The PDK used here is IHP SG13G2 with a modified .lib file: the timing, capacitance and power values were changed, while the .lef, .gds and wire RC files are unchanged. All results below are for the modified .lib, and differ from what the original PDK gives.

[src/rtl/seg_to_bin.sv]
// Converts a three-digit seven-segment display word into a 10-bit binary value
// using a serial reverse double-dabble (one iteration per clock).
module seg_to_bin (
    input  logic       clk,
    input  logic       rst,
    input  logic       in_valid,
    input  logic [6:0] seg_100,
    input  logic [6:0] seg_10,
    input  logic [6:0] seg_1,
    output logic       out_valid,
    output logic [9:0] out_binary,
    output logic       out_err,
    output logic       busy
);

    // state  | meaning
    // IDLE   | waiting for in_valid, segment codes captured on accept
    // DECODE | segment codes -> BCD digits, illegal code short-cuts to OUT
    // CONV   | ten shift-right / subtract-3 iterations on the work register
    // OUT    | registers the result strobe, then back to IDLE
    typedef enum logic [1:0] {
        IDLE   = 2'd0,
        DECODE = 2'd1,
        CONV   = 2'd2,
        OUT    = 2'd3
    } state_e;

    state_e      state_q,      state_d;
    logic [20:0] codes_q,      codes_d;
    logic [21:0] work_q,       work_d;
    logic [3:0]  cnt_q,        cnt_d;
    logic        err_q,        err_d;
    logic        out_valid_q,  out_valid_d;
    logic [9:0]  out_binary_q, out_binary_d;
    logic        out_err_q,    out_err_d;

    logic [4:0]  dec_h, dec_t, dec_u;
    logic [21:0] shifted;
    logic [21:0] iter_next;

    // Returns {illegal, digit}; a..g map to bits 6..0, active-high.
    function automatic logic [4:0] seg_decode(input logic [6:0] seg);
        logic [4:0] r;
        case (seg)
            7'h7E:   r = 5'd0;
            7'h30:   r = 5'd1;
            7'h6D:   r = 5'd2;
            7'h79:   r = 5'd3;
            7'h33:   r = 5'd4;
            7'h5B:   r = 5'd5;
            7'h5F:   r = 5'd6;
            7'h70:   r = 5'd7;
            7'h7F:   r = 5'd8;
            7'h7B:   r = 5'd9;
            default: r = 5'b1_0000;
        endcase
        return r;
    endfunction

    always_comb begin
        dec_h = seg_decode(codes_q[20:14]);
        dec_t = seg_decode(codes_q[13:7]);
        dec_u = seg_decode(codes_q[6:0]);
    end

    // Fields are only corrected when >= 8, so the subtraction can never wrap.
    always_comb begin
        shifted   = work_q >> 1;
        iter_next = shifted;
        if (shifted[21:18] >= 4'd8) iter_next[21:18] = shifted[21:18] - 4'd3;
        if (shifted[17:14] >= 4'd8) iter_next[17:14] = shifted[17:14] - 4'd3;
        if (shifted[13:10] >= 4'd8) iter_next[13:10] = shifted[13:10] - 4'd3;
    end

    always_comb begin
        state_d      = state_q;
        codes_d      = codes_q;
        work_d       = work_q;
        cnt_d        = cnt_q;
        err_d        = err_q;
        out_valid_d  = 1'b0;
        out_binary_d = out_binary_q;
        out_err_d    = out_err_q;
        case (state_q)
            IDLE: begin
                if (in_valid) begin
                    codes_d = {seg_100, seg_10, seg_1};
                    err_d   = 1'b0;
                    state_d = DECODE;
                end
            end
            DECODE: begin
                if (dec_h[4] || dec_t[4] || dec_u[4]) begin
                    err_d   = 1'b1;
                    state_d = OUT;
                end else begin
                    work_d  = {dec_h[3:0], dec_t[3:0], dec_u[3:0], 10'b0};
                    cnt_d   = 4'd0;
                    state_d = CONV;
                end
            end
            CONV: begin
                work_d = iter_next;
                cnt_d  = cnt_q + 4'd1;
                if (cnt_q == 4'd9) state_d = OUT;
            end
            OUT: begin
                out_valid_d  = 1'b1;
                out_binary_d = err_q ? 10'd0 : work_q[9:0];
                out_err_d    = err_q;
                state_d      = IDLE;
            end
            default: state_d = IDLE;
        endcase
    end

    always_ff @(posedge clk) begin
        if (rst) begin
            state_q      <= IDLE;
            codes_q      <= '0;
            work_q       <= '0;
            cnt_q        <= '0;
            err_q        <= 1'b0;
            out_valid_q  <= 1'b0;
            out_binary_q <= '0;
            out_err_q    <= 1'b0;
        end else begin
            state_q      <= state_d;
            codes_q      <= codes_d;
            work_q       <= work_d;
            cnt_q        <= cnt_d;
            err_q        <= err_d;
            out_valid_q  <= out_valid_d;
            out_binary_q <= out_binary_d;
            out_err_q    <= out_err_d;
        end
    end

    assign out_valid  = out_valid_q;
    assign out_binary = out_binary_q;
    assign out_err    = out_err_q;
    assign busy       = (state_q != IDLE);

endmodule

[config.mk]
export PLATFORM = ihp-sg13g2
export DESIGN_NAME = seg_to_bin
export DESIGN_NICKNAME = d
export VERILOG_FILES = /design/src/rtl/seg_to_bin.sv
export SDC_FILE = /design/constraint.sdc
export NUM_CORES = 1
export LEC_CHECK = 0
export BUFFER_PORTS_ARGS = -buffer_cell sg13g2_buf_2
export CORE_MARGIN = 24
export CORE_UTILIZATION = 45
export DETAILED_ROUTE_END_ITERATION = 10
export LIB_FILES = /design/modified/sg13g2_stdcell_typ_1p20V_25C.lib
export RECOVER_POWER = 25
export SKIP_LAST_GASP = 1
export SLEW_MARGIN = 25
export SYNTH_ARGS = -nofsm -noshare
export SYNTH_HDL_FRONTEND = slang
export SYNTH_SLANG_ARGS = --single-unit
[constraint.sdc]
create_clock -name clk -period 2.6 [get_ports clk]
set_clock_uncertainty 0.15 [all_clocks]
set_input_delay 0.39 -clock clk [delete_from_list [all_inputs] [get_ports clk]]
set_output_delay 0.39 -clock clk [all_outputs]
set_load 0.02 [all_outputs]
[ihp-sg13g2_excerpts/config.mk]
# Some lines of ihp-sg13g2/config.mk
# The design's config.mk overrides what is set with ?=.
export DONT_USE_CELLS += \
sg13g2_lgcp_1 \
sg13g2_sighold \
sg13g2_slgcp_1 \
sg13g2_dfrbp_2
export IO_PLACER_V ?= Metal2
export IO_PLACER_H ?= Metal3
export MIN_ROUTING_LAYER    ?= Metal2
export MAX_ROUTING_LAYER    ?= Metal5
[ihp-sg13g2_excerpts/tech.lef]
# Some lines of ihp-sg13g2/lef/sg13g2_tech.lef
LAYER Metal2
  TYPE ROUTING ;
  DIRECTION VERTICAL ;
  PITCH 0.48 ;
  WIDTH 0.20 ;
END Metal2
LAYER Metal3
  TYPE ROUTING ;
  DIRECTION HORIZONTAL ;
  PITCH 0.42 ;
  WIDTH 0.20 ;
END Metal3
LAYER Metal4
  TYPE ROUTING ;
  DIRECTION VERTICAL ;
  PITCH 0.48 ;
  WIDTH 0.20 ;
END Metal4
LAYER Metal5
  TYPE ROUTING ;
  DIRECTION HORIZONTAL ;
  PITCH 0.42 ;
  WIDTH 0.20 ;
END Metal5
# Some lines of ihp-sg13g2/lef/sg13g2_stdcell.lef
SITE CoreSite
  CLASS CORE ;
  SIZE 0.48 BY 3.78 ;
END CoreSite
[ihp-sg13g2_excerpts/setRC.tcl]
# Some lines of ihp-sg13g2/setRC.tcl
# kohm/um and pF/um, for estimates until the routed wires are extracted.
set_layer_rc -layer Metal2 -resistance 2.53519E-03 -capacitance 1.69121E-04
set_layer_rc -layer Metal3 -resistance 1.54329E-03 -capacitance 1.82832E-04
set_layer_rc -layer Metal4 -resistance 6.31424E-04 -capacitance 1.66454E-04
set_layer_rc -layer Metal5 -resistance 6.84051E-04 -capacitance 8.57431E-05
set_wire_rc -signal -resistance 2.07259E-03 -capacitance 1.73072E-04
set_wire_rc -clock -resistance 2.48603E-03 -capacitance 1.44812E-04
[ihp-sg13g2_excerpts/modified/cells.lib]
/* Modified .lib (not the original IHP SG13G2 values) */
/* An excerpt, not the whole library; the values are the modified ones that the flow read. It holds,
   for a selection of cell families, the type with the most total area after synthesis of the first
   run. Some cells of the worst setup path after synthesis of the first run are included. Some of
   that path's arcs have their delay table, with only the index points near the path's slews and
   loads. Of an arc's conditions, only those that set its delay on the path are kept. The other
   tables are samples, cut to their first index points. Everything else is left out. */
/* /design/modified/sg13g2_stdcell_typ_1p20V_25C.lib (modified) */
library (sg13g2_stdcell_typ_1p20V_25C) {
  delay_model : table_lookup;
  capacitive_load_unit (1,pf);
  leakage_power_unit : "1pW";
  time_unit : "1ns";
  voltage_unit : "1V";
  nom_voltage : 1.2;
  power_lut_template (POWER_7x7ds1) {
    variable_1 : input_transition_time;
    variable_2 : total_output_net_capacitance;
  }
  lu_table_template (TIMING_DELAY_7x7ds1) {
    variable_1 : input_net_transition;
    variable_2 : total_output_net_capacitance;
  }
  power_lut_template (passive_POWER_7x1ds1) {
    variable_1 : input_transition_time;
  }
  cell (sg13g2_a21oi_1) {
    area : 9.072;
    cell_leakage_power : 93.8711;
    pin (Y) {
      direction : "output";
      function : "!((A1*A2)+B1)";
      internal_power () {
        related_pin : "B1";
        rise_power (POWER_7x7ds1) {
          index_1 ("0.0186, 0.0966, 0.174");
          index_2 ("0.001, 0.0234");
          values ( \
            "0.00425523, 0.00510423", \
            "0.00414244, 0.00463202", \
            "0.00443464, 0.00448677" \
          );
        }
      }
    }
    pin (A1) {
      direction : "input";
      capacitance : 0.00265225;
      rise_capacitance : 0.00262761;
      fall_capacitance : 0.00267689;
    }
    pin (A2) {
      direction : "input";
      capacitance : 0.00268355;
      rise_capacitance : 0.00272432;
      fall_capacitance : 0.00264278;
    }
    pin (B1) {
      direction : "input";
      capacitance : 0.0025329;
      rise_capacitance : 0.00259494;
      fall_capacitance : 0.00247086;
    }
  }
  cell (sg13g2_a22oi_1) {
    area : 10.8486;
    pin (Y) {
      direction : "output";
      function : "!((A1*A2)+(B1*B2))";
      timing () {
        related_pin : "A1";
        timing_sense : negative_unate;
        timing_type : combinational;
        when : "(A2 * B1)";
        cell_rise (TIMING_DELAY_7x7ds1) {
          index_1 ("0.0186, 0.0966, 0.174");
          index_2 ("0.001, 0.0234");
          values ( \
            "0.0746239, 0.256059", \
            "0.113199, 0.302021", \
            "0.136138, 0.340279" \
          );
        }
      }
    }
    pin (A1) {
      direction : "input";
      capacitance : 0.00273118;
      rise_capacitance : 0.0027109;
      fall_capacitance : 0.00275145;
    }
    pin (A2) {
      direction : "input";
      capacitance : 0.00272421;
      rise_capacitance : 0.00276941;
      fall_capacitance : 0.00267901;
    }
    pin (B1) {
      direction : "input";
      capacitance : 0.00267333;
      rise_capacitance : 0.00279404;
      fall_capacitance : 0.00255262;
    }
    pin (B2) {
      direction : "input";
      capacitance : 0.00265354;
      rise_capacitance : 0.00270934;
      fall_capacitance : 0.00259776;
    }
  }
  cell (sg13g2_and2_1) {
    area : 9.072;
    cell_leakage_power : 82.566;
    pin (X) {
      direction : "output";
      function : "(A*B)";
      timing () {
        related_pin : "A";
        timing_sense : positive_unate;
        timing_type : combinational;
        cell_rise (TIMING_DELAY_7x7ds1) {
          index_1 ("0.0186, 0.0966");
          index_2 ("0.001, 0.0234");
          values ( \
            "0.08022, 0.163449", \
            "0.11917, 0.203576" \
          );
        }
      }
    }
    pin (A) {
      direction : "input";
      capacitance : 0.00256799;
      rise_capacitance : 0.00256981;
      fall_capacitance : 0.00256615;
    }
    pin (B) {
      direction : "input";
      capacitance : 0.00256148;
      rise_capacitance : 0.00261539;
      fall_capacitance : 0.00250757;
    }
  }
  cell (sg13g2_buf_1) {
    area : 7.2576;
    cell_leakage_power : 60.6744;
    pin (X) {
      direction : "output";
      function : "A";
    }
    pin (A) {
      direction : "input";
      capacitance : 0.00153911;
      rise_capacitance : 0.00155906;
      fall_capacitance : 0.00151915;
    }
  }
  cell (sg13g2_buf_8) {
    area : 23.5872;
    pin (X) {
      direction : "output";
      function : "A";
      timing () {
        related_pin : "A";
        timing_sense : positive_unate;
        timing_type : combinational;
        cell_fall (TIMING_DELAY_7x7ds1) {
          index_1 ("0.0186, 0.0966");
          index_2 ("0.001, 0.1872");
          values ( \
            "0.081953, 0.167159", \
            "0.130257, 0.217036" \
          );
        }
      }
    }
    pin (A) {
      direction : "input";
      capacitance : 0.00582473;
      rise_capacitance : 0.00592202;
      fall_capacitance : 0.00572745;
    }
  }
  cell (sg13g2_dfrbpq_1) {
    area : 48.9888;
    cell_leakage_power : 326.73;
    pin (Q) {
      direction : "output";
      function : "IQ";
      timing () {
        related_pin : "CLK";
        timing_sense : non_unate;
        timing_type : rising_edge;
        cell_fall (TIMING_DELAY_7x7ds1) {
          index_1 ("0.0186, 0.0966");
          index_2 ("0.001, 0.0234");
          values ( \
            "0.236056, 0.319951", \
            "0.293598, 0.377685" \
          );
        }
      }
    }
    pin (CLK) {
      direction : "input";
      capacitance : 0.00199417;
      rise_capacitance : 0.00213793;
      fall_capacitance : 0.00182645;
      internal_power () {
        rise_power (passive_POWER_7x1ds1) {
          index_1 ("0.0186, 0.0966, 0.174");
          values ( \
            "0.0176749, 0.0170568, 0.017099" \
          );
        }
      }
    }
    pin (D) {
      direction : "input";
      capacitance : 0.00102213;
      rise_capacitance : 0.00101486;
      fall_capacitance : 0.0010294;
    }
    pin (RESET_B) {
      direction : "input";
      capacitance : 0.0036624;
      rise_capacitance : 0.00366954;
      fall_capacitance : 0.00365643;
    }
    ff (IQ,IQN) {
      clear : "RESET_B'";
      clocked_on : "CLK";
      next_state : "D";
    }
  }
  cell (sg13g2_inv_1) {
    area : 5.4432;
    cell_leakage_power : 69.9336;
    pin (Y) {
      direction : "output";
      function : "!(A)";
      timing () {
        related_pin : "A";
        timing_sense : negative_unate;
        timing_type : combinational;
        cell_rise (TIMING_DELAY_7x7ds1) {
          index_1 ("0.0186, 0.0966");
          index_2 ("0.001, 0.0234, 0.039");
          values ( \
            "0.0357826, 0.147721, 0.222958", \
            "0.0693101, 0.221639, 0.299875" \
          );
        }
      }
    }
    pin (A) {
      direction : "input";
      capacitance : 0.00229396;
      rise_capacitance : 0.00233536;
      fall_capacitance : 0.00225257;
    }
  }
  cell (sg13g2_mux2_1) {
    area : 18.144;
    cell_leakage_power : 140.413;
    pin (X) {
      direction : "output";
      function : "(!S*A0)+(S*A1)";
      timing () {
        related_pin : "S";
        timing_sense : negative_unate;
        timing_type : combinational;
        when : "(A0 * !A1)";
        cell_rise (TIMING_DELAY_7x7ds1) {
          index_1 ("0.0186, 0.0966, 0.174");
          index_2 ("0.001, 0.0234");
          values ( \
            "0.184899, 0.295686", \
            "0.238181, 0.349134", \
            "0.271317, 0.382229" \
          );
        }
      }
    }
    pin (A0) {
      direction : "input";
      capacitance : 0.00280836;
      rise_capacitance : 0.00285124;
      fall_capacitance : 0.00276546;
    }
    pin (A1) {
      direction : "input";
      capacitance : 0.00291346;
      rise_capacitance : 0.00295617;
      fall_capacitance : 0.00287074;
    }
    pin (S) {
      direction : "input";
      capacitance : 0.00510081;
      rise_capacitance : 0.00514756;
      fall_capacitance : 0.00505407;
    }
  }
  cell (sg13g2_nand2_1) {
    area : 7.2576;
    cell_leakage_power : 53.6221;
    pin (Y) {
      direction : "output";
      function : "!(A*B)";
      internal_power () {
        related_pin : "B";
        rise_power (POWER_7x7ds1) {
          index_1 ("0.0186, 0.0966");
          index_2 ("0.001, 0.0234");
          values ( \
            "0.00203324, 0.00218702", \
            "0.00187423, 0.00204513" \
          );
        }
      }
    }
    pin (A) {
      direction : "input";
      capacitance : 0.0026262;
      rise_capacitance : 0.00266415;
      fall_capacitance : 0.00258824;
    }
    pin (B) {
      direction : "input";
      capacitance : 0.00271009;
      rise_capacitance : 0.00281739;
      fall_capacitance : 0.00260278;
    }
  }
  cell (sg13g2_nand4_1) {
    area : 10.8864;
    pin (Y) {
      direction : "output";
      function : "!(A*B*C*D)";
      timing () {
        related_pin : "D";
        timing_sense : negative_unate;
        timing_type : combinational;
        cell_fall (TIMING_DELAY_7x7ds1) {
          index_1 ("0.174, 0.3294");
          index_2 ("0.001, 0.0234");
          values ( \
            "0.13662, 0.338511", \
            "0.164689, 0.382336" \
          );
        }
      }
    }
    pin (A) {
      direction : "input";
      capacitance : 0.00261264;
      rise_capacitance : 0.00264125;
      fall_capacitance : 0.00258402;
    }
    pin (B) {
      direction : "input";
      capacitance : 0.00273941;
      rise_capacitance : 0.00282735;
      fall_capacitance : 0.00265146;
    }
    pin (C) {
      direction : "input";
      capacitance : 0.00275645;
      rise_capacitance : 0.00285596;
      fall_capacitance : 0.00265695;
    }
    pin (D) {
      direction : "input";
      capacitance : 0.0027294;
      rise_capacitance : 0.00284036;
      fall_capacitance : 0.00261845;
    }
  }
  cell (sg13g2_nor2_1) {
    area : 7.2576;
    cell_leakage_power : 68.8265;
    pin (Y) {
      direction : "output";
      function : "!(A+B)";
      timing () {
        related_pin : "A";
        timing_sense : negative_unate;
        timing_type : combinational;
        cell_rise (TIMING_DELAY_7x7ds1) {
          index_1 ("0.0186, 0.0966");
          index_2 ("0.001, 0.0234, 0.039");
          values ( \
            "0.0444648, 0.183292, 0.278458", \
            "0.0695472, 0.216282, 0.311768" \
          );
        }
      }
    }
    pin (A) {
      direction : "input";
      capacitance : 0.00282783;
      rise_capacitance : 0.00280133;
      fall_capacitance : 0.00285434;
    }
    pin (B) {
      direction : "input";
      capacitance : 0.00271473;
      rise_capacitance : 0.00278328;
      fall_capacitance : 0.00264617;
    }
  }
  cell (sg13g2_o21ai_1) {
    area : 9.072;
    cell_leakage_power : 93.7136;
    pin (Y) {
      direction : "output";
      function : "!((A1+A2)*B1)";
      timing () {
        related_pin : "A2";
        timing_sense : negative_unate;
        timing_type : combinational;
        cell_rise (TIMING_DELAY_7x7ds1) {
          index_1 ("0.0186, 0.0966, 0.174");
          index_2 ("0.001, 0.0234");
          values ( \
            "0.115213, 0.426237", \
            "0.173158, 0.496424", \
            "0.213828, 0.564986" \
          );
        }
      }
    }
    pin (A1) {
      direction : "input";
      capacitance : 0.00293325;
      rise_capacitance : 0.00301384;
      fall_capacitance : 0.00285266;
    }
    pin (A2) {
      direction : "input";
      capacitance : 0.00290632;
      rise_capacitance : 0.00306896;
      fall_capacitance : 0.00274368;
    }
    pin (B1) {
      direction : "input";
      capacitance : 0.00279238;
      rise_capacitance : 0.00287067;
      fall_capacitance : 0.00271409;
    }
  }
  cell (sg13g2_or2_1) {
    area : 9.072;
    cell_leakage_power : 72.3838;
    pin (X) {
      direction : "output";
      function : "(A+B)";
      timing () {
        related_pin : "B";
        timing_sense : positive_unate;
        timing_type : combinational;
        cell_fall (TIMING_DELAY_7x7ds1) {
          index_1 ("0.0186, 0.0966");
          index_2 ("0.001, 0.0234, 0.039");
          values ( \
            "0.15655, 0.274447, 0.339705", \
            "0.214718, 0.33419, 0.40004" \
          );
        }
      }
    }
    pin (A) {
      direction : "input";
      capacitance : 0.00170344;
      rise_capacitance : 0.00169692;
      fall_capacitance : 0.00170995;
    }
    pin (B) {
      direction : "input";
      capacitance : 0.00158501;
      rise_capacitance : 0.00162078;
      fall_capacitance : 0.00154924;
    }
  }
  cell (sg13g2_tiehi) {
    area : 7.2576;
    cell_leakage_power : 71.4213;
    pin (L_HI) {
      direction : "output";
      function : "1";
    }
  }
  cell (sg13g2_xor2_1) {
    area : 14.5152;
    cell_leakage_power : 186.665;
    pin (X) {
      direction : "output";
      function : "(A^B)";
      timing () {
        related_pin : "A";
        timing_sense : non_unate;
        timing_type : combinational;
        cell_rise (TIMING_DELAY_7x7ds1) {
          index_1 ("0.0186, 0.0966, 0.174");
          index_2 ("0.001, 0.0234, 0.039");
          values ( \
            "0.0728205, 0.236427, 0.348481", \
            "0.108301, 0.277471, 0.389889", \
            "0.130014, 0.312021, 0.425381" \
          );
        }
      }
    }
    pin (A) {
      direction : "input";
      capacitance : 0.00494093;
      rise_capacitance : 0.00499974;
      fall_capacitance : 0.00488212;
    }
    pin (B) {
      direction : "input";
      capacitance : 0.00441662;
      rise_capacitance : 0.00448642;
      fall_capacitance : 0.00434683;
    }
  }
}
The following results are with the modified .lib, not the original.
-- The excerpt's cells in the synthesized netlist of the first run
- instances and area (cell type ; count ; area of all instances (sq um)):
    dfrbpq_1 ; 62 ; 3037.3
    a21oi_1 ; 71 ; 644.1
    nand2_1 ; 86 ; 624.2
    buf_1 ; 33 ; 239.5
    o21ai_1 ; 24 ; 217.7
    nor2_1 ; 20 ; 145.2
    mux2_1 ; 6 ; 108.9
    a22oi_1 ; 10 ; 108.5
    and2_1 ; 10 ; 90.7
    inv_1 ; 16 ; 87.1
    xor2_1 ; 5 ; 72.6
    or2_1 ; 6 ; 54.4
    buf_8 ; 2 ; 47.2
    nand4_1 ; 4 ; 43.5
    tiehi ; 1 ; 7.3
    other types (15) ; 90 ; 948.9
    total ; 446 ; 6477.0

-- Slew, load and delay along the worst setup path after synthesis of the first run
No wires, ideal clock.
- kind: register to register
- launch clock arrival: 0.0000 ns
- arc by arc (cell type ; arc ; edges ; slew at the input (ns) ; load (pF) ; cell delay (ns) ; output arrival (ns)):
    dfrbpq_1 ; CLK->Q ; rise->fall ; 0.0000 ; 0.0057 ; 0.2400 ; 0.2400
    buf_8 ; A->X ; fall->fall ; 0.0429 ; 0.0203 ; 0.1059 ; 0.3460
    or2_1 ; B->X ; fall->fall ; 0.0313 ; 0.0054 ; 0.1890 ; 0.5350
    o21ai_1 ; A2->Y ; fall->rise ; 0.0644 ; 0.0027 ; 0.1738 ; 0.7087
    a21oi_1 ; A2->Y ; rise->fall ; 0.1386 ; 0.0056 ; 0.1456 ; 0.8543
    a22oi_1 ; A1->Y ; fall->rise ; 0.0905 ; 0.0110 ; 0.1942 ; 1.0486
    nand4_1 ; D->Y ; rise->fall ; 0.1866 ; 0.0024 ; 0.1517 ; 1.2002
    buf_4 ; A->X ; fall->fall ; 0.0869 ; 0.0336 ; 0.1535 ; 1.3538
    mux2_1 ; S->X ; fall->rise ; 0.0545 ; 0.0054 ; 0.2313 ; 1.5851
    a21oi_2 ; A2->Y ; rise->fall ; 0.0696 ; 0.0010 ; 0.0815 ; 1.6666
- arrival time: 1.6666 ns
- required time: 2.2408 ns
- path slack: 0.5742 ns

The following results are with the modified .lib, not the original.
==> results of run 1 <==
==> layout by cell type (no fill, tap or decap), types with 4 or more instances in the layout <==
cell type and instances:
a21oi_1 71, a221oi_1 4, a22oi_1 10, and2_1 9
buf_1 46, buf_2 26, buf_8 16, dfrbpq_1 62
inv_1 18, mux2_1 6, nand2_1 86, nand2b_1 13
nand3_1 29, nand3b_1 17, nand4_1 4, nor2_1 20
nor2b_1 4, nor3_1 7, o21ai_1 24, or2_1 6
tiehi 62, xor2_1 5
==> flip-flops by register name, summed over array words and instances, names as in the netlist <==
register and cells:
codes_q 21, err_q 1, out_binary 10, work_q 22, state_q 2, out_valid 1, out_err 1, cnt_q 4
==> metal layers <==
metal,vias up,share of wire
Metal2,1438,0.51
Metal1,1728,-
Metal3,90,0.45
Metal5,-,0.0016
Metal4,6,0.033
==> worst paths after layout <==
kind | slack [ns] | depth (start not counted) | from | endpoint
min reg2reg | 0.28 | 2 | out_binary[4] | out_binary[4]
max reg2reg | 0.21 | 9 | codes_q[15] | cnt_q[1]
max | 0.21 | 9 | codes_q[15] | cnt_q[1]
min | 0.08 | 3 | seg_100[5] | codes_q[19]
==> timing repair <==
item                       4_1_cts  5_1_grt
setup buffers                    0        2
resized for setup                0        3
setup endpoints to repair        0       13
==> logic make-up after synthesis <==
group,share of synthesized area
AND/OR/NAND/NOR,0.2667
buffers and inverters,0.06611
XOR/XNOR,0.01345
multiplexers,0.01681
flip-flops,0.4689
other,0.001121
AO/OA/AOI/OAI,0.1669
==> through the flow <==
step / worst slack [ns] / hold WS [ns] / TNS [ns]
finish: 0.2135 / 0.07910 / 0
global route: -0.06690 / 0.04337 / -0.2552
CTS: 0.1370 / 0.06243 / 0
detailed placement: 0.1558 / 0.2682 / 0
global placement: 0.2813 / 0.2626 / 0
floorplan: 0.5742 / 0.2579 / 0
==> power groups by stage <==
stage,logic [mW],clock network [mW],registers [mW]
2_1_floorplan,0.185,0,2.18
3_3_place_gp,0.223,0,2.20
3_5_place_dp,0.225,0,2.20
4_1_cts,0.226,1.08,2.18
5_1_grt,0.254,1.13,2.18
6_report,0.226,1.07,2.18
==> area by class of cell <==
type	instances	area, sq um	area share
sequential	62	3037	0.4017
multi-input combinational	327	3006	0.3976
timing repair buffer	72	569.7	0.07535
tie	62	450.0	0.05952
clock buffer	17	391.9	0.05184
inverter	17	94.35	0.01248
clock inverter	2	10.89	0.001440
==> worst max-delay path, delay by kind of cell, from the launching register on <==
kind            cells  cell delay [ns]
flops               1             0.36
buf+inv             2             0.26
simple gates        3             0.64
compound gates      4             0.77
==> results by group, run 1 <==
Run status
  – Status: finished with violations
  – Failing checks: fanout limit

Final layout
  – Utilization after layout: 0.5398
  – Fin area: 7561 sq um
  – Area Growth Syn to Fin: 16.72%
  – Ant. Diodes: 0
  – Final std cells w/o fill: 559
  – Fin nets: 583
  – Filler Cells Inserted: 839
  – Share of post-route cells with drive strength above 1: 0.08229

Logic synthesis
  – Mapped Cells: 446
  – Mapped cell area: 6477 sq um
  – Synth cell count leaders: nand2_1 (86), a21oi_1 (71), dfrbpq_1 (62)
  – Register area share after synthesis: 0.4689
  – Avg Cell Area, Syn: 14.52 sq um
  – Share of Yosys cell area claimed by the top area cell type: 0.4689
  – Main area contributors after synthesis: dfrbpq_1 (47%), a21oi_1 (9.9%), nand2_1 (9.6%)
  – Cell variety after synth: 30
  – Synth Register Bits: 62
  – Dominant synthesized flop cell: dfrbpq_1
  – Count leader, synth: nand2_1
  – Ys Warns: 1
  – Biggest area consumer among synthesized cells: dfrbpq_1

Worst setup path
  – CP Cell Sequence: or2_1 > o21ai_1 > a21oi_1 > a22oi_1 > buf_1 > buf_1 > nand3_1 > a21oi_1 > nor4_1
  – Slowest-stage cell, CP: dfrbpq_1
  – CP startpoint kind: flop
  – CP endpoint kind: flop
  – Worst Path Arrival: 2.43 ns
  – Crit path kind: reg2reg
  – Worst-path maximum fanout: 8
  – Worst EP required: 2.64 ns
  – Crit-path max cell delay: 0.36 ns

Route
  – Total Routed Length: 11820 um
  – Metal3 wire length: 5326 um
  – DRC Markers: 0
  – Antenna viol nets, final: 0
  – Via count: 3262
  – Metal4 routed wirelength: 393 um
  – Length of routed wiring on Metal2: 6083 um
  – Wire per inst: 21.15 um
  – Via-to-Cell Ratio: 5.835
  – DRT iter0 DRCs: 170
  – DRT Pass-1 Iters: 4

Power
  – Combinational Power Share: 0.065
  – Power density over the cells: 459.0 nW/um^2
  – Switching power share of the total: 0.1037
  – Pint: 3.110 mW
  – NetSw: 0.3600 mW
  – Sequential share of power: 0.628
  – Pleak: 473.5 nW
  – Worst VDD drop: 6.075 mV
  – Power share of the clock group: 0.307
  – Power consumption: 3.470 mW

STA
  – Final min period: 2.386 ns
  – Worst-Margin Slew: 0.3154 ns
  – Max Clk Rate: 419.0 MHz
  – Number of slew-limit violations in the final report: 0
  – Final period util: 0.9179
  – Hold Fails Final Rpt: 0
  – RSZ-0062 raised after global routing: true
  – Final setup violation count: 0
  – Rel. slew slack: 0.8742
  – Pins over their fanout limit: 1

Floorplanning
  – Die Area: 28220 sq um
  – Tapcell count: 0
  – # IOs: 37
  – Die Span Y: 168.0 um
  – Core area: 14010 sq um
  – Initial core utilization: 0.4625
  – # rows: 31
  – Width of the chip: 168.0 um

Global routing
  – Metal4 Use GR: 0.001585
  – Vias in the first global route: 3351
  – Initial antenna violation count: 0
  – Metal3 usage: 0.09744
  – First-pass GRT wire length: 19350 um
  – Gr ovfl total: 0
  – GRT Util Overall: 0.05908
  – Largest net degree at the start of global routing: 17
  – Metal2 Use GR: 0.1422
  – GR peak layer: Metal2

Place
  – Placed insts: 538
  – Post-placement cell area: 7160 sq um
  – RePlAce Congestion: 0.4852
  – Input/output buffers: 36
  – Detailed Place HPWL: 9158 um

CTS
  – Clock H-tree levels: 4
  – Clock Sinks: 62
  – Worst-skew pair later-pin latency: 0.38 ns
  – Clock transition at the registers of the reported paths: 0.04 ns
  – Number of CTS-inserted buffers: 17
  – TritonCTS clock tree: built
  – Clk buf depth: 2
  – Root buffer cell: buf_4
  – Hold buffers post-CTS: 0

Flow run
  – Max Cap Viol: 0

Hold path
  – HP Class: in2reg
(Power assumes the default switching activity.)
==> inputs of run 2 (changes only) <==
--- a/config.mk
+++ b/config.mk
@@ -7,7 +7,7 @@
 export LEC_CHECK = 0
 export BUFFER_PORTS_ARGS = -buffer_cell sg13g2_buf_2
 export CORE_MARGIN = 24
-export CORE_UTILIZATION = 45
+export CORE_UTILIZATION = 35
 export DETAILED_ROUTE_END_ITERATION = 10
 export LIB_FILES = /design/modified/sg13g2_stdcell_typ_1p20V_25C.lib
 export RECOVER_POWER = 25
The following results are with the modified .lib, not the original.
==> results by group, run 2 (synthesis gave the netlist of run 1 again) <==
Run status
  – Status: finished with violations
  – Failing checks: fanout limit

STA
  – Rel. slew slack: 0.8471 (-0.02705)
  – Pins over their fanout limit: 1 (unchanged)
  – Number of slew-limit violations in the final report: 0 (unchanged)
  – RSZ-0062 raised after global routing: false
  – Max Clk Rate: 428.2 MHz (+2.2%)
  – Setup TNS: 0 ns (unchanged)
  – Hold Fails Final Rpt: 0 (unchanged)
  – Worst-Margin Slew: 0.3833 ns (+0.06783 ns)
  – Hold_ws: 0.08196 ns (+0.002863 ns)
  – Final period util: 0.8981 (-0.01973)
  – Final setup violation count: 0 (unchanged)
  – Final min period: 2.335 ns (-0.05130 ns)

Global routing
  – Vias in the first global route: 3183 (-5.0%)
  – GRT Util Overall: 0.04887 (-0.01021)
  – First-pass GRT wire length: 19070 um (-1.5%)
  – Largest net degree at the start of global routing: 17 (unchanged)
  – Initial antenna violation count: 0 (unchanged)
  – Gr ovfl total: 0 (unchanged)

Worst setup path
  – CP endpoint kind: flop
  – Worst-path maximum fanout: 8 (unchanged)
  – FF-to-FF setup slack: 0.26 ns (+0.05 ns)
  – Worst R2R Start: codes_q[20]
  – Reg2reg end: work_q[10]
  – CP startpoint kind: flop
  – Crit path kind: reg2reg
  – Worst EP required: 2.66 ns (+0.02 ns)
  – Worst Path Arrival: 2.39 ns (-0.04 ns)
  – Worst R2R Path Depth: 8 (-1)

CTS
  – Root buffer cell: buf_4
  – Worst-skew pair later-pin latency: 0.38 ns (about the same)
  – Clk buf depth: 2 (unchanged)
  – Clock Sinks: 62 (unchanged)
  – TritonCTS clock tree: built
  – # resized after CTS: 0 (unchanged)
  – Clock H-tree levels: 4 (unchanged)
  – Clock transition at the registers of the reported paths: 0.04 ns (about the same)
  – Number of CTS-inserted buffers: 17 (unchanged)

Hold path
  – End of the worst hold path: codes_q[12]
  – Hold depth: 3 (unchanged)
  – HP Class: in2reg
  – Hold Path Origin: seg_10[5]

Route
  – Wire per inst: 21.19 um (+0.20%)
  – Via-to-Cell Ratio: 5.639 (-3.4%)
  – Antenna viol nets, final: 0 (unchanged)
  – DRT iter0 DRCs: 183 (+7.6%)
  – Via count: 3152 (-3.4%)
  – DRC Markers: 0 (unchanged)
  – DRT Pass-1 Iters: 4 (unchanged)
  – Total Routed Length: 11850 um (+0.20%)

Place
  – Input/output buffers: 36 (unchanged)
  – Post-placement cell area: 7169 sq um (+0.13%)
  – Detailed Place HPWL: 9210 um (+0.57%)
  – RePlAce Congestion: 0.4887 (+0.72%)
  – Placed insts: 539 (+0.19%)

Final layout
  – Fin nets: 583 (unchanged)
  – Fin area: 7555 sq um (about the same)
  – Share of post-route cells with drive strength above 1: 0.07692 (-0.005367)
  – Final std cells w/o fill: 559 (unchanged)
  – Area Growth Syn to Fin: 16.64% (about the same)
  – Commonest non-fill, non-tap cell in the layout: nand2_1
  – Ant. Diodes: 0 (unchanged)
  – Area of the multi-input gates: 3005 sq um (about the same)
  – Filler Cells Inserted: 1123 (+34%)
  – Register area: 3037 sq um (unchanged)
  – Largest Register: work_q
  – Most frequent cells in the layout: nand2_1 (86), a21oi_1 (71), dfrbpq_1 (62), tiehi (62), buf_1 (47)
  – Max FFs per register: 22 (unchanged)

Floorplanning
  – # rows: 35 (+13%)
  – Core area: 17970 sq um (+28%)
  – Die Area: 33870 sq um (+20%)
  – # IOs: 37 (unchanged)
  – Tapcell count: 0 (unchanged)
  – Die Span Y: 184.0 um (+9.6%)
  – Width of the chip: 184.0 um (+9.6%)
  – Initial core utilization: 0.3604 (-0.1021)

Power
  – Pleak: 786.3 nW (+66%)
  – Power consumption: 3.472 mW (about the same)
  – Power density over the cells: 459.6 nW/um^2 (+0.13%)
  – Worst VDD drop: 4.159 mV (-32%)

Flow run
  – Max Cap Viol: 0 (unchanged)
run 2: cell count changes in the layout (fill, tap and decap cells not counted):
cell,previous run,this run
inv_2,1,0
inv_1,18,19
buf_2,26,25
buf_1,46,47
and2_1,9,10
and2_2,1,0
run 2: what timing repair did:
action,CTS,global route
hold endpoints to repair,0,0
hold buffers,0,0
setup buffers,0,1
endpoints found under the setup margin,0,10
run 2: layer usage:
| layer | wire, um | track usage |
|---|---|---|
| Metal2 | 6452 | 0.1247 |
| Metal3 | 5136 | 0.07616 |
| Metal4 | 257 | 0 |
| Metal5 | 0 | 0 |
run 2: critical path: stages (launching register included):
cell and delay (ns):
dfrbpq_1 0.37, inv_1 0.21, nor4_1 0.25, a221oi_1 0.19
a22oi_1 0.18, buf_1 0.16, and2_1 0.24, o21ai_1 0.21
a21o_1 0.20
run 2: power by group:
group,switching (mW),internal [mW]
registers,0.0336,2.15
logic,0.107,0.118
clock network,0.220,0.845
total,0.361,3.11
run 2: worst max path at each step:
stage / start / endpoint / slack [ns] / cells after the start
floorplan: codes_q[15] / work_q[14] / 0.57 / 9
finish: codes_q[20] / work_q[10] / 0.26 / 8
detailed placement: codes_q[20] / work_q[4] / 0.11 / 9
global placement: codes_q[15] / work_q[4] / 0.25 / 9
global route: codes_q[20] / work_q[4] / 0.008 / 9
CTS: codes_q[20] / work_q[4] / 0.1 / 9
run 2: per-stage QoR:
step	utilization	setup slack (ns)
5_1_grt	0.4204	0.007953
2_1_floorplan	-	0.5742
3_3_place_gp	0.3989	0.2457
3_5_place_dp	0.3989	0.1144
6_report	0.4204	0.2648
4_1_cts	0.4213	0.09652
run 2: cell type report:
cell class / count / area share
inverter: 17 / 0.01225
clock inverter: 2 / 0.001441
clock buffer: 17 / 0.05187
timing repair buffer: 72 / 0.07517
sequential: 62 / 0.4020
multi-input combinational: 327 / 0.3977
tie: 62 / 0.05956
==> inputs of run 3 (changes only) <==
--- a/config.mk
+++ b/config.mk
@@ -9,6 +9,7 @@
 export CORE_MARGIN = 24
 export CORE_UTILIZATION = 35
 export DETAILED_ROUTE_END_ITERATION = 10
+export GPL_TIMING_DRIVEN = 0
 export LIB_FILES = /design/modified/sg13g2_stdcell_typ_1p20V_25C.lib
 export RECOVER_POWER = 25
 export SKIP_LAST_GASP = 1
The following results are with the modified .lib, not the original.
==> results by group, run 3 (synthesis gave the netlist of run 1 again) <==
Run status
  – Status: finished with violations
  – Failing checks: fanout limit

Worst setup path
  – Worst path bufs/invs: 5 (+3)
  – Worst R2R Path Depth: 12 (+4)
  – CP delay by family, top: compound AO/OA/AOI/OAI gates
  – Worst R2R Start: codes_q[15]
  – CP startpoint kind: flop
  – Worst EP required: 2.66 ns (about the same)
  – Setup crit start: codes_q[15]
  – CP endpoint kind: flop
  – WP depth: 12 (+4)
  – Worst-path maximum fanout: 8 (unchanged)
  – Cell repeated most along the worst path: buf_1
  – Crit path kind: reg2reg
  – Crit-path max cell delay: 0.28 ns (-0.09 ns)
  – Worst Path Arrival: 2.53 ns (+0.14 ns)
  – Slowest-stage cell, CP: dfrbpq_1
  – CP Cell Sequence: buf_8 > or2_1 > o21ai_1 > a21oi_2 > a22oi_1 > buf_1 > buf_1 > buf_1 > and2_1 > buf_4 > o21ai_1 > a21o_1

Floorplanning
  – Width of the chip: 184.0 um (unchanged)
  – # rows: 35 (unchanged)
  – # IOs: 37 (unchanged)
  – Tapcell count: 0 (unchanged)
  – Initial core utilization: 0.3604 (unchanged)
  – Die Span Y: 184.0 um (unchanged)
  – Die Area: 33870 sq um (unchanged)
  – Core area: 17970 sq um (unchanged)

CTS
  – Worst-skew pair later-pin latency: 0.39 ns (about the same)
  – Clock Sinks: 62 (unchanged)
  – Root buffer cell: buf_4
  – Clock H-tree levels: 4 (unchanged)
  – TritonCTS clock tree: built
  – Hold buffers post-CTS: 0 (unchanged)
  – Number of CTS-inserted buffers: 17 (unchanged)
  – Clock transition at the registers of the reported paths: 0.04 ns (about the same)
  – Clk buf depth: 2 (unchanged)

Power
  – NetSw: 0.3725 mW (+3.2%)
  – Worst VDD drop: 10.81 mV (+160%)
  – Power share of the clock group: 0.304 (-0.003)
  – Pleak: 749.0 nW (-4.7%)
  – Switching power share of the total: 0.1061 (+0.002105)
  – Combinational Power Share: 0.078 (+0.013)
  – Sequential share of power: 0.618 (-0.010)
  – Power density over the cells: 443.7 nW/um^2 (-3.5%)
  – Pint: 3.138 mW (+0.88%)

STA
  – Number of slew-limit violations in the final report: 0 (unchanged)
  – Hold_ws: 0.07414 ns (-0.007823 ns)
  – Max Clk Rate: 404.5 MHz (-5.5%)
  – Final min period: 2.472 ns (+0.1372 ns)
  – Pins over their fanout limit: 1 (unchanged)
  – Setup TNS: 0 ns (unchanged)
  – Rel. slew slack: 0.8714 (+0.02426)
  – Final worst setup slack: 0.1276 ns (-0.1372 ns)
  – Worst-Margin Slew: 0.3224 ns (-0.06083 ns)
  – Final period util: 0.9509 (+0.05277)
  – Final setup violation count: 0 (unchanged)
  – Hold Fails Final Rpt: 0 (unchanged)
  – RSZ-0062 raised after global routing: true

Final layout
  – Max FFs per register: 22 (unchanged)
  – Largest Register: work_q
  – Area Growth Syn to Fin: 22.16%
  – Commonest non-fill, non-tap cell in the layout: nand2_1
  – Most frequent cells in the layout: nand2_1 (86), buf_1 (74), a21oi_1 (70)
  – Filler Cells Inserted: 1145 (+2.0%)
  – Ant. Diodes: 0 (unchanged)
  – Final std cells w/o fill: 595 (+6.4%)
  – Share of post-route cells with drive strength above 1: 0.09916 (+0.02224)
  – Fin nets: 619 (+6.2%)
  – Fin area: 7913 sq um (+4.7%)

Place
  – Placed insts: 567 (+5.2%)
  – Input/output buffers: 35 (-2.8%)
  – Post-placement cell area: 7419 sq um (+3.5%)
  – Detailed Place HPWL: 10280 um (+12%)
  – RePlAce Congestion: 0.4882 (-0.10%)
  – Place WS: -0.2122 ns (-0.3266 ns)

Global routing
  – GRT Util Overall: 0.05595 (+0.007077)
  – Gr ovfl total: 0 (unchanged)
  – First-pass GRT wire length: 21330 um (+12%)
  – Vias in the first global route: 3441 (+8.1%)
  – Initial antenna violation count: 0 (unchanged)
  – Largest net degree at the start of global routing: 17 (unchanged)

Route
  – DRT iter0 DRCs: 260 (+42%)
  – Via count: 3386 (+7.4%)
  – DRT Pass-1 Iters: 4 (unchanged)
  – Metal3 wire length: 5921 um (+15%)
  – Length of routed wiring on Metal2: 6992 um (+8.4%)
  – DRC Markers: 0 (unchanged)
  – Metal4 routed wirelength: 597 um (+130%)
  – Wire per inst: 22.71 um (+7.2%)
  – Top sig layer: Metal4
  – Antenna viol nets, final: 0 (unchanged)
  – Via-to-Cell Ratio: 5.691 (+0.92%)
  – Total Routed Length: 13510 um (+14%)

Hold path
  – Hold Path Origin: seg_10[4]
  – Hold depth: 3 (unchanged)
  – HP Class: in2reg

Flow run
  – Max Cap Viol: 0 (unchanged)
run 3: cell count changes in the layout (fill, tap and decap cells not counted), moves of 2 or more:
cell,change
buf_4,+6
dfrbpq_2,+4
buf_8,+2
dfrbpq_1,-4
buf_1,+27
run 3: repair_timing:
action                                  4_1_cts  5_1_grt
cloned                                        0        0
setup buffers                                 1       11
endpoints found under the setup margin        8       11
resized for setup                             3       12
pin swaps                                     0        9
run 3: metrics by stage:
stage          total power [mW]    util
2_1_floorplan             2.369       -
3_3_place_gp              2.436  0.4027
3_5_place_dp              2.463  0.4128
4_1_cts                   3.531  0.4361
5_1_grt                   3.619  0.4403
6_report                  3.511  0.4403
run 3: worst min-delay path: cells and delay by family:
kind | cells | cell delay [ns]
AO/OA/AOI/OAI | 1 | 0.06
buffers and inverters | 1 | 0.07
AND/OR/NAND/NOR | 1 | 0.03
run 3: power by group through the flow:
stage | Combinational, mW | Sequential (mW) | Clock [mW]
final | 0.273 | 2.17 | 1.07
after global routing | 0.304 | 2.17 | 1.14
after CTS | 0.273 | 2.16 | 1.09
after detailed placement | 0.272 | 2.19 | 0
after global placement | 0.248 | 2.19 | 0
after floorplan | 0.185 | 2.18 | 0
run 3: layer usage:
layer / vias up / GRT usage
Metal1: 1795 / -
Metal2: 1488 / 0.1362
Metal3: 103 / 0.08975
Metal4: 0 / 0.003190
Metal5: - / 0
run 3: worst paths after layout:
kind | end | slack, ns
worst max-delay path | work_q[10] | 0.13
worst min-delay path | codes_q[11] | 0.07
worst max register to register | work_q[10] | 0.13
worst min register to register | out_binary[4] | 0.28
run 3: cell type report:
| class | instances | area [sq um] | share of cell area |
|---|---|---|---|
| plain buffers | 36 | 317.5 | 0.04013 |
| clock buffers | 17 | 391.9 | 0.04953 |
| clock inverters | 2 | 10.89 | 0.001376 |
| inverters | 17 | 94.35 | 0.01192 |
| multi-input cells | 327 | 3014 | 0.3809 |
| flip-flops and latches | 62 | 3045 | 0.3848 |
| tie cells | 62 | 450.0 | 0.05687 |
| repair buffers | 72 | 589.7 | 0.07452 |
